<file path="config.mk">
export PLATFORM = asap7
export DESIGN_NAME = instr_aligner
export DESIGN_NICKNAME = d
export VERILOG_FILES = /design/src/rtl/instr_pkg.sv /design/src/rtl/instr_hw_buf.sv /design/src/rtl/instr_aligner.sv
export SDC_FILE = /design/constraint.sdc
export NUM_CORES = 1
export LEC_CHECK = 0
export BUFFER_PORTS_ARGS = -buffer_cell BUFx2_ASAP7_75t_R
export CAP_MARGIN = 20
export CORE_ASPECT_RATIO = 0.7
export CORE_MARGIN = 2
export CORE_UTILIZATION = 45
export CORNER = TC
export DETAILED_ROUTE_END_ITERATION = 8
export GPL_ROUTABILITY_DRIVEN = 0
export PLACE_DENSITY = 0.75
export SYNTH_ARGS = -nofsm -noshare
export SYNTH_HDL_FRONTEND = slang
export SYNTH_HIERARCHICAL = 1
export SYNTH_MINIMUM_KEEP_SIZE = 0
export SYNTH_SLANG_ARGS = --single-unit
export TNS_END_PERCENT = 30
</file>
<file path="constraint.sdc">
# times in ps, capacitances in fF
create_clock -name clk -period 677 [get_ports clk]
set_input_delay 101.55 -clock clk [delete_from_list [all_inputs] [get_ports clk]]
set_output_delay 101.55 -clock clk [all_outputs]
set_load 5 [all_outputs]
</file>
<file path="src/rtl/instr_pkg.sv">
// Shared types, constants and helpers for the instruction aligner.
// RVC_EN is the only configuration macro and is consumed by instr_aligner.
package instr_pkg;

    typedef logic [15:0] halfword_t;

    localparam int unsigned BUF_DEPTH        = 4;
    localparam int unsigned CNT_W            = 3;
    localparam logic [31:0] RESET_PC_DEFAULT = 32'h0000_0000;

    function automatic logic is_compressed(input halfword_t hw);
        return hw[1:0] != 2'b11;
    endfunction

endpackage

</file>
<file path="src/rtl/instr_hw_buf.sv">
// Four-entry halfword FIFO, head at entry 0; pops shift the array down and
// pushes append behind whatever survives the pop in the same cycle.
module instr_hw_buf
    import instr_pkg::*;
(
    input  logic             clk_i,
    input  logic             rst_i,
    input  logic             clear_i,
    input  logic             push2_i,
    input  logic             push_hi_i,
    input  logic             pop1_i,
    input  logic             pop2_i,
    input  logic [31:0]      data_i,
    output logic [CNT_W-1:0] count_o,
    output halfword_t        head_o,
    output halfword_t        next_o
);

    halfword_t [BUF_DEPTH-1:0] hw_q, hw_d;
    logic [CNT_W-1:0]          cnt_q, cnt_d;
    logic [CNT_W-1:0]          pop_n;
    logic [CNT_W-1:0]          rem;
    logic [1:0]                wr_idx;

    always_comb begin
        hw_d   = hw_q;
        cnt_d  = cnt_q;
        pop_n  = pop2_i ? CNT_W'(2) : (pop1_i ? CNT_W'(1) : CNT_W'(0));
        rem    = cnt_q - pop_n;
        wr_idx = rem[1:0];
        if (clear_i) begin
            hw_d  = '0;
            cnt_d = '0;
        end else begin
            case (pop_n)
                CNT_W'(1): hw_d = {16'h0000, hw_q[3:1]};
                CNT_W'(2): hw_d = {32'h0000_0000, hw_q[3:2]};
                default:   hw_d = hw_q;
            endcase
            // The aligner only pushes when count <= 2, so wr_idx + 1 never wraps.
            if (push2_i) begin
                hw_d[wr_idx]        = data_i[15:0];
                hw_d[wr_idx + 2'd1] = data_i[31:16];
                cnt_d               = rem + CNT_W'(2);
            end else if (push_hi_i) begin
                hw_d[wr_idx] = data_i[31:16];
                cnt_d        = rem + CNT_W'(1);
            end else begin
                cnt_d = rem;
            end
        end
    end

    always_ff @(posedge clk_i or posedge rst_i) begin
        if (rst_i) begin
            hw_q  <= '0;
            cnt_q <= '0;
        end else begin
            hw_q  <= hw_d;
            cnt_q <= cnt_d;
        end
    end

    assign count_o = cnt_q;
    assign head_o  = hw_q[0];
    assign next_o  = hw_q[1];

endmodule

</file>
<file path="src/rtl/instr_aligner.sv">
// Realigns a stream of 32-bit fetch words into whole instructions with their PCs.
// Define RVC_EN to handle 16-bit compressed instructions; otherwise all are 32-bit.
module instr_aligner
    import instr_pkg::*;
#(
    parameter logic [31:0] RESET_PC = RESET_PC_DEFAULT
) (
    input  logic        clk,
    input  logic        rst,
    input  logic        fetch_valid,
    output logic        fetch_ready,
    input  logic [31:0] fetch_data,
    input  logic        flush,
    input  logic [31:0] flush_pc,
    output logic        out_valid,
    input  logic        out_ready,
    output logic [31:0] out_instr,
    output logic        out_compressed,
    output logic [31:0] out_pc
);

    logic [CNT_W-1:0] count;
    halfword_t        head;
    halfword_t        next;
    logic [31:0]      pc_q, pc_d;
    logic             drop_lo_q, drop_lo_d;
    logic             accept;
    logic             consume;
    logic             head_comp;

    // Registered-only ready: no combinational path from out_ready.
    assign fetch_ready = (count <= CNT_W'(2));
    assign accept      = fetch_valid && fetch_ready && !flush;

`ifdef RVC_EN
    assign head_comp = (count != '0) && is_compressed(head);
    assign out_valid = !flush && ((count >= CNT_W'(2)) || ((count == CNT_W'(1)) && head_comp));
`else
    assign head_comp = 1'b0;
    assign out_valid = !flush && (count >= CNT_W'(2));
`endif

    assign consume        = out_valid && out_ready;
    assign out_compressed = head_comp;
    assign out_instr      = head_comp ? {16'h0000, head} : {next, head};
    assign out_pc         = pc_q;

    instr_hw_buf u_hw_buf (
        .clk_i     (clk),
        .rst_i     (rst),
        .clear_i   (flush),
        .push2_i   (accept && !drop_lo_q),
        .push_hi_i (accept && drop_lo_q),
        .pop1_i    (consume && head_comp),
        .pop2_i    (consume && !head_comp),
        .data_i    (fetch_data),
        .count_o   (count),
        .head_o    (head),
        .next_o    (next)
    );

    always_comb begin
        pc_d      = pc_q;
        drop_lo_d = drop_lo_q;
        if (flush) begin
            pc_d = flush_pc;
`ifdef RVC_EN
            drop_lo_d = flush_pc[1];
`else
            drop_lo_d = 1'b0;
`endif
        end else begin
            if (consume) begin
                pc_d = pc_q + (head_comp ? 32'd2 : 32'd4);
            end
            if (accept) begin
                drop_lo_d = 1'b0;
            end
        end
    end

    always_ff @(posedge clk or posedge rst) begin
        if (rst) begin
            pc_q      <= RESET_PC;
            drop_lo_q <= 1'b0;
        end else begin
            pc_q      <= pc_d;
            drop_lo_q <= drop_lo_d;
        end
    end

endmodule

</file>
==> flow_metrics.tcl, run 1 <==
set metrics [dict create \
    status "finished clean" \
    area_growth_pct 7.135 \
    setup_viol 0 \
    drt-total-wl_mm 3.712 \
    synth_comb_area_leader "compound AO/OA/AOI/OAI gates" \
    slew_violations 0 \
    netlist_area_um2 133.0 \
    grt_pass1_wl_mm 5.618 \
    layout-drive-gt1-share 0.3682 \
    power_density_nw_per_um2 6453 \
    tns_ps 0 \
    clk_pin_slew_ps 30 \
    hold_path.class "in -> reg" \
    drv_cap 0 \
    yosys_warnings 33 \
    m2_length_mm 1.343 \
    drtIter0Drc 379 \
    wl_m3_mm 1.701 \
    ir_drop_v 0.001955 \
    clock_sinks 99 \
    rsz0062_at_grt "false" \
    hold_viol 0 \
    cts_max_level 3 \
    clkPwrFrac 0.100 \
    grt_max_degree 110 \
    fin_nets 1339 \
    coreArea_um2 287.3 \
    start_util 0.4630 \
    synthFlopType "DFFASRHQNx1" \
    p_seq_frac 0.241 \
    start_kind "flip-flop" \
    insertion_delay_ps 70 \
    antenna_cells 0 \
    cts_tree "built" \
    wire_per_inst_um 2.700 \
    cts_made_buffers 9 \
    drtPass1Iterations 4 \
    cts_root_buf "BUFx4" \
    tightest_slew_ps 259.2 \
    synth-compound-area-share 0.3313 \
    routed_via_density 8.538 \
    utilization 0.4960 \
    final_common_cell "AO21x1" \
    r2r_setup_slack_ps 42 \
    cp.required_ps 740 \
    die-area_um2 451.4 \
    worstSetupEndpointType "flip-flop" \
    grt_pass1_vias 10040 \
    p_int_mw 0.5054 \
    crit_arrival_ps 698 \
    switching_share 0.4504 \
    ant_nets 0 \
    gr-total-overflow 0 \
    die_w_um 24.55 \
    wl_m4_um 519 \
    yosys.area_share.simple 0.2561 \
    synth_fa_ha_area_frac 0.001534 \
    cts_resized 0 \
    ys_ff_latch 99 \
    power_frac_comb 0.659 \
    period_needed_ps 635.4 \
    postSynthCellCount 1136 \
    synth_cell_types 42 \
    grtUsageTotal 0.09507 \
    ys_seq_area_frac 0.2821 \
    max_clock_freq_ghz 1.574 \
    final_cell_mix "165 x AO21x1, 135 x BUFx2, 113 x INVx1, 103 x OA211x2" \
    hpwlAfterDp_mm 2.417 \
    synth-async-reset-ratio 1.000 \
    fin_area_um2 142.5 \
    p_leak_nw 98.94 \
    vias 11740 \
    relSlewSlack 0.1901 \
    num_io_pins 136 \
    drc 0 \
    fin_total_pwr_mw 0.9198 \
    place_area_um2 141.1 \
    synthXorXnorAreaFrac 0.008438 \
    crit_type "reg -> reg" \
    critPathMaxFanout 29 \
    portBuffers 134 \
    syn_area_per_cell_um2 0.1171 \
    clockBufferDepth 2 \
    die_h_um 18.39 \
    fp-row-count 52 \
    finalClockSkew_ps 5.792 \
    p_sw_mw 0.4143 \
    fin_crit_sh 0.9385 \
]
-- cell usage after synthesis, types with 7 or more instances --
| cell type | n | share of area |
|---|---|---|
| OR2x2 | 36 | 0.024 |
| AND3x1 | 37 | 0.024 |
| AND2x2 | 61 | 0.040 |
| BUFx6f | 9 | 0.0099 |
| AO32x1 | 13 | 0.011 |
| XNOR2x2 | 7 | 0.0084 |
| OR4x1 | 23 | 0.018 |
| DFFASRHQNx1 | 99 | 0.28 |
| NOR2x1 | 14 | 0.0092 |
| INVx1 | 116 | 0.038 |
| OA22x2 | 7 | 0.0077 |
| OAI21x1 | 10 | 0.0088 |
| BUFx2 | 107 | 0.059 |
| AO21x1 | 165 | 0.11 |
| NAND2x1 | 68 | 0.045 |
| OR3x1 | 74 | 0.049 |
| OR5x1 | 14 | 0.012 |
| AO221x1 | 14 | 0.015 |
| NOR3x1 | 9 | 0.011 |
| OA21x2 | 64 | 0.049 |
| AND4x1 | 22 | 0.017 |
| OA221x2 | 8 | 0.014 |
| BUFx3 | 17 | 0.011 |
| OA211x2 | 103 | 0.090 |
-- final timing paths --
path / start / endpoint / depth (start not counted)
max in group asynchronous: rst / u_hw_buf/next_o[14] / 3
min in group asynchronous: rst / out_pc[8] / 3
hold reg to reg: out_pc[1] / out_pc[1] / 2
setup reg to reg: u_hw_buf/count_o[2] / u_hw_buf/head_o[5] / 10
setup / recovery: u_hw_buf/count_o[2] / u_hw_buf/head_o[5] / 10
hold / removal: flush_pc[13] / out_pc[13] / 3
-- per-stage QoR --
step | setup slack [ps] | hold WS (ps) | cells
after floorplan | 158.0 | 79.57 | 1243
after global placement | 13.47 | 69.23 | 1361
after detailed placement | 4.269 | 69.23 | 1361
after CTS | 14.69 | 44.72 | 1374
after global routing | 24.63 | 42.09 | 1375
final | 41.62 | 47.94 | 1375
-- registers in the layout (all words and copies together) (netlist names) --
register	count
out_pc	32
u_hw_buf/count_o	3
u_hw_buf/head_o	16
u_hw_buf/hw_q	32
u_hw_buf/next_o	16
-- cells by family after synthesis --
family / Yosys count
AO/OA/AOI/OAI: 406
buffers and inverters: 253
other: 3
AND/OR/NAND/NOR: 367
adder cells (fa/ha/maj): 1
XOR/XNOR: 7
flip-flops: 99
-- area by class of cell --
type | instances | area (um^2)
fillers | 1553 | 144.8
flip-flops and latches | 99 | 37.53
repair buffers | 148 | 10.99
inverters | 120 | 5.351
well taps | 104 | 3.033
clock inverters | 2 | 0.1750
clock buffers | 11 | 1.166
tie cells | 110 | 4.811
multi-input cells | 781 | 79.48
-- power groups by stage --
stage / registers (mW) / logic, mW / clock network, mW
2_1_floorplan: 0.219 / 0.546 / 0
3_3_place_gp: 0.225 / 0.584 / 0
3_5_place_dp: 0.225 / 0.589 / 0
4_1_cts: 0.221 / 0.590 / 0.0920
5_1_grt: 0.224 / 0.629 / 0.0972
6_report: 0.222 / 0.606 / 0.0920
-- routing by layer --
metal | global-route usage | vias to the layer above | part of all wire
M7 | 0 | - | 0
M6 | 0 | 0 | 0
M5 | 0.02600 | 0 | 0.040
M4 | 0.02924 | 144 | 0.14
M3 | 0.1793 | 1104 | 0.46
M2 | 0.2300 | 6305 | 0.36
M1 | - | 4187 | -
-- critical path, stage by stage, from the launching register on --
cell,delay (ps)
DFFASRHQNx1,67
INVx1,25
NOR2x1,34
OR3x1,67
INVx2,75
FAx1,68
BUFx3,31
INVx1,23
OR3x1,103
OA211x2,85
OA221x2,37
-- repair_timing --
action	4_1_cts	5_1_grt
endpoints found under the hold margin	0	0
setup endpoints to repair	0	20
setup buffers	0	1
hold buffers	0	0
Note: power is estimated with default switching activity, not from simulation.
==> inputs of run 2 (changes only) <==
--- a/config.mk
+++ b/config.mk
@@ -8,7 +8,7 @@
 export BUFFER_PORTS_ARGS = -buffer_cell BUFx2_ASAP7_75t_R
 export CAP_MARGIN = 20
 export CORE_ASPECT_RATIO = 0.7
-export CORE_MARGIN = 2
+export CORE_MARGIN = 0.75
 export CORE_UTILIZATION = 45
 export CORNER = TC
 export DETAILED_ROUTE_END_ITERATION = 8
==> flow_metrics.tcl, run 2 (synthesis gave the netlist of run 1 again) <==
set metrics [dict create \
    insertion_delay_ps 73 \
    hpwlAfterDp_mm 2.304 \
    final_common_cell "AO21x1" \
    fin_crit_sh 0.9092 \
    clk_pin_slew_ps 33 \
    grtUsageTotal 0.1210 \
    rsz0062_at_grt "false" \
    p_leak_nw 99.90 \
    worstSetupEndpointType "flip-flop" \
    grt_max_degree 110 \
    utilization 0.4884 \
    status "finished clean" \
    die-area_um2 350.3 \
    die_w_um 22.05 \
    fin_nets 1338 \
    hold_viol 0 \
    final_cell_mix "165 x AO21x1, 134 x BUFx2, 113 x INVx1, 103 x OA211x2" \
    start_kind "flip-flop" \
    drv_cap 0 \
    layout-drive-gt1-share 0.3692 \
    grt_pass1_wl_mm 5.395 \
    crit_type "reg -> reg" \
    cts_root_buf "BUFx4" \
    cts_resized 0 \
    drtPass1Iterations 6 \
    wire_per_inst_um 2.605 \
    gr-total-overflow 0 \
    tns_ps 0 \
    postCtsHoldBufs 0 \
    tightest_slew_ps 251.4 \
    ir_drop_v 0.001841 \
    routed_via_density 8.546 \
    die_h_um 15.89 \
    clock_sinks 99 \
    cp.required_ps 743 \
    crit_arrival_ps 682 \
    hold_path.class "in -> async" \
    finalClockSkew_ps 8.712 \
    fin_hold_ws_ps 42.87 \
    vias 11790 \
    period_needed_ps 615.5 \
    relSlewSlack 0.2145 \
    cts_tree "built" \
    setup_viol 0 \
    area_growth_pct 7.792 \
    ant_nets 0 \
    post-cts-setup-buffers 0 \
    drt-total-wl_mm 3.592 \
    cts_max_level 3 \
    clockBufferDepth 2 \
    start_util 0.4531 \
    drtIter0Drc 369 \
    slew_violations 0 \
    max_clock_freq_ghz 1.625 \
    fillers 1524 \
    fp-row-count 53 \
    critPathMaxFanout 46 \
    portBuffers 134 \
    coreArea_um2 293.6 \
    grt_pass1_vias 10240 \
    power_density_nw_per_um2 6551 \
    drc 0 \
    num_io_pins 136 \
    antenna_cells 0 \
    cts_made_buffers 9 \
]
==> run 2: changes by cell type in the layout (fill, tap and decap cells not counted) <==
cell / previous run / this run
INVx6: 0 / 2
BUFx6f: 0 / 1
CKINVDCx6p67: 0 / 1
INVx5: 0 / 1
INVx4: 2 / 0
BUFx2: 135 / 134
BUFx3: 14 / 12
BUFx10: 0 / 2
==> run 2: worst max-delay path, stage by stage, from the launching register on <==
cell	delay (ps)
DFFASRHQNx1	68
INVx1	25
NOR2x1	34
OR3x1	68
INVx2	25
BUFx3	68
INVx1	64
BUFx3	63
OA211x2	57
AO21x1	26
OR2x2	24
OA211x2	36
OA221x2	37
==> run 2: worst paths after layout <==
| check | from | to | slack [ps] | depth (start not counted) |
|---|---|---|---|---|
| setup / recovery | u_hw_buf/count_o[2] | u_hw_buf/head_o[14] | 61 | 12 |
| hold / removal | rst | out_pc[24] | 43 | 2 |
| setup reg to reg | u_hw_buf/count_o[2] | u_hw_buf/head_o[14] | 61 | 12 |
| hold reg to reg | out_pc[0] | out_pc[0] | 70 | 2 |
| max in group asynchronous | rst | u_hw_buf/next_o[3] | 531 | 3 |
| min in group clk | flush_pc[29] | out_pc[29] | 46 | 3 |
==> run 2: area by class of cell <==
| class | count | area, um^2 | area share |
|---|---|---|---|
| Inverter | 120 | 5.351 | 0.03731 |
| Tap cell | 106 | 3.091 | 0.02155 |
| Clock inverter | 4 | 0.6853 | 0.004778 |
| Clock buffer | 12 | 1.502 | 0.01047 |
| Sequential cell | 99 | 37.53 | 0.2617 |
| Multi-Input combinational cell | 781 | 79.48 | 0.5542 |
| Timing Repair Buffer | 147 | 10.96 | 0.07645 |
| Tie cell | 110 | 4.811 | 0.03355 |
==> run 2: report_power, final <==
| group | internal [mW] | leakage (nW) | total, mW | switching (mW) |
|---|---|---|---|---|
| clock | 0.0459 | 2.54 | 0.114 | 0.0683 |
| sequential | 0.188 | 16.1 | 0.221 | 0.0335 |
| combinational | 0.283 | 81.3 | 0.604 | 0.321 |
==> run 2: layer usage <==
| metal | wire, um | vias to the layer above | global-route usage |
|---|---|---|---|
| M6 | 0 | 0 | 0 |
| M1 | - | 4188 | - |
| M5 | 106 | 0 | 0.02298 |
| M7 | 0 | - | 0 |
| M4 | 525 | 131 | 0.03532 |
| M2 | 1306 | 6368 | 0.3032 |
| M3 | 1653 | 1098 | 0.2298 |
==> run 2: per-stage QoR <==
step | area, um^2 | instances | power [mW] | setup slack, ps
final | 143.4 | 1379 | 0.9395 | 61.48
after global routing | 143.4 | 1379 | 0.9680 | 43.64
after CTS | 143.4 | 1379 | 0.9241 | 71.93
after detailed placement | 141.2 | 1363 | 0.8125 | 59.88
after global placement | 141.2 | 1363 | 0.8073 | 66.41
after floorplan | 137.7 | 1243 | 0.7647 | 158.0
==> inputs of run 3 (changes only) <==
--- a/config.mk
+++ b/config.mk
@@ -5,15 +5,15 @@
 export SDC_FILE = /design/constraint.sdc
 export NUM_CORES = 1
 export LEC_CHECK = 0
-export BUFFER_PORTS_ARGS = -buffer_cell BUFx2_ASAP7_75t_R
 export CAP_MARGIN = 20
 export CORE_ASPECT_RATIO = 0.7
-export CORE_MARGIN = 0.75
-export CORE_UTILIZATION = 45
+export CORE_MARGIN = 0.5
+export CORE_UTILIZATION = 25
 export CORNER = TC
 export DETAILED_ROUTE_END_ITERATION = 8
+export DONT_BUFFER_PORTS = 1
 export GPL_ROUTABILITY_DRIVEN = 0
-export PLACE_DENSITY = 0.75
+export PLACE_DENSITY = 0.5
 export SYNTH_ARGS = -nofsm -noshare
 export SYNTH_HDL_FRONTEND = slang
 export SYNTH_HIERARCHICAL = 1
==> flow_metrics.tcl, run 3 (synthesis gave the netlist of run 1 again) <==
set metrics [dict create \
    drc 0 \
    area_growth_pct 2.586 \
    cts_resized 0 \
    tns_ps 0 \
    cts_root_buf "BUFx8" \
    fin_crit_sh 0.8820 \
    crit_arrival_ps 651 \
    routed_via_density 8.616 \
    max_clock_freq_ghz 1.675 \
    insertion_delay_ps 62 \
    wire_per_inst_um 3.157 \
    vias 11360 \
    tightest_slew_ps 303.0 \
    grt_pass1_wl_mm 5.991 \
    drtIter0Drc 376 \
    layout-drive-gt1-share 0.2962 \
    setup_viol 0 \
    power_density_nw_per_um2 6827 \
    ir_drop_v 0.002302 \
    cp.required_ps 730 \
    crit_type "reg -> reg" \
    clock_sinks 99 \
    antenna_cells 0 \
    die_w_um 28.57 \
    clockBufferDepth 2 \
    start_util 0.2525 \
    die_h_um 20.30 \
    relSlewSlack 0.05319 \
    post-cts-setup-buffers 0 \
    cts_tree "built" \
    fp-row-count 71 \
    portBuffers 0 \
    dp_worst_setup_slack_ps 90.41 \
    critPathMaxFanout 53 \
    ant_nets 0 \
    worstSetupEndpointType "flip-flop" \
    period_needed_ps 597.1 \
    drtPass1Iterations 5 \
    slew_violations 0 \
    finalClockSkew_ps 6.300 \
    fillers 2430 \
    drv_cap 0 \
    fin_total_pwr_mw 0.9318 \
    finalWorstSetupSlack_ps 79.86 \
    hpwlAfterDp_mm 2.635 \
    cts_made_buffers 9 \
    final_common_cell "AO21x1" \
    grt_pass1_vias 9597 \
    fin_nets 1206 \
    final_cell_mix "165 x AO21x1, 113 x INVx1, 103 x OA211x2, 99 x DFFASRHQNx1, 99 x TIEHIx1" \
    cts_max_level 3 \
    grtUsageTotal 0.08476 \
    rsz0062_at_grt "false" \
    coreArea_um2 526.9 \
    num_io_pins 136 \
    status "finished clean" \
    drt-total-wl_mm 4.164 \
    hold_path.class "in -> reg" \
    postCtsHoldBufs 0 \
    start_kind "flip-flop" \
    hold_viol 0 \
    grt_max_degree 110 \
    p_leak_nw 90.75 \
    gr-total-overflow 0 \
    clk_pin_slew_ps 22 \
    die-area_um2 580.0 \
]
## run 3: per-layer routing
layer,GRT usage,wire (um)
M2,0.2115,1741
M3,0.1488,1772
M4,0.02996,433
M5,0.02687,217
M6,0,0
M7,0,0
## run 3: metrics by stage
| step | area [um^2] | std cells | utilization | hold slack (ps) |
|---|---|---|---|---|
| floorplan | 137.7 | 1243 | - | 79.57 |
| global placement | 133.7 | 1303 | 0.2537 | 84.40 |
| detailed placement | 133.7 | 1303 | 0.2537 | 85.77 |
| CTS | 136.5 | 1319 | 0.2590 | 36.57 |
| global route | 136.5 | 1319 | 0.2590 | 36.17 |
| finish | 136.5 | 1319 | 0.2590 | 40.97 |
## run 3: final timing paths
kind,startpoint,end,slack [ps],depth (start not counted)
setup / recovery,u_hw_buf/count_o[2],u_hw_buf/head_o[5],80,12
hold / removal,flush_pc[13],out_pc[13],41,2
setup reg to reg,u_hw_buf/count_o[2],u_hw_buf/head_o[5],80,12
hold reg to reg,out_pc[26],out_pc[26],85,2
max in group asynchronous,rst,u_hw_buf/hw_q[35],532,2
min in group asynchronous,rst,out_pc[15],58,2
## run 3: cell type report
cell class | count | area (um^2) | area share
tap | 178 | 5.190 | 0.03803
tie | 110 | 4.811 | 0.03525
clock buffer | 9 | 1.575 | 0.01154
sequential | 99 | 37.53 | 0.2750
timing repair buffer | 15 | 1.312 | 0.009614
multi-input combinational | 781 | 79.48 | 0.5823
clock inverter | 7 | 1.239 | 0.009080
inverter | 120 | 5.351 | 0.03921
## run 3: critical path, stage by stage (launching register included)
cell and delay [ps]:
DFFASRHQNx1 65, INVx1 25, NOR2x1 35, OR3x1 65, INVx2 42, BUFx3 69
INVx1 19, BUFx3 57, OA211x2 64, AO21x1 26, OR2x2 24, OA211x2 36
OA221x2 38
## run 3: report_power, final
group / switching, mW / total [mW] / internal, mW
clock network: 0.0781 / 0.131 / 0.0532
registers: 0.0339 / 0.222 / 0.188
logic: 0.317 / 0.579 / 0.261
total: 0.429 / 0.932 / 0.503
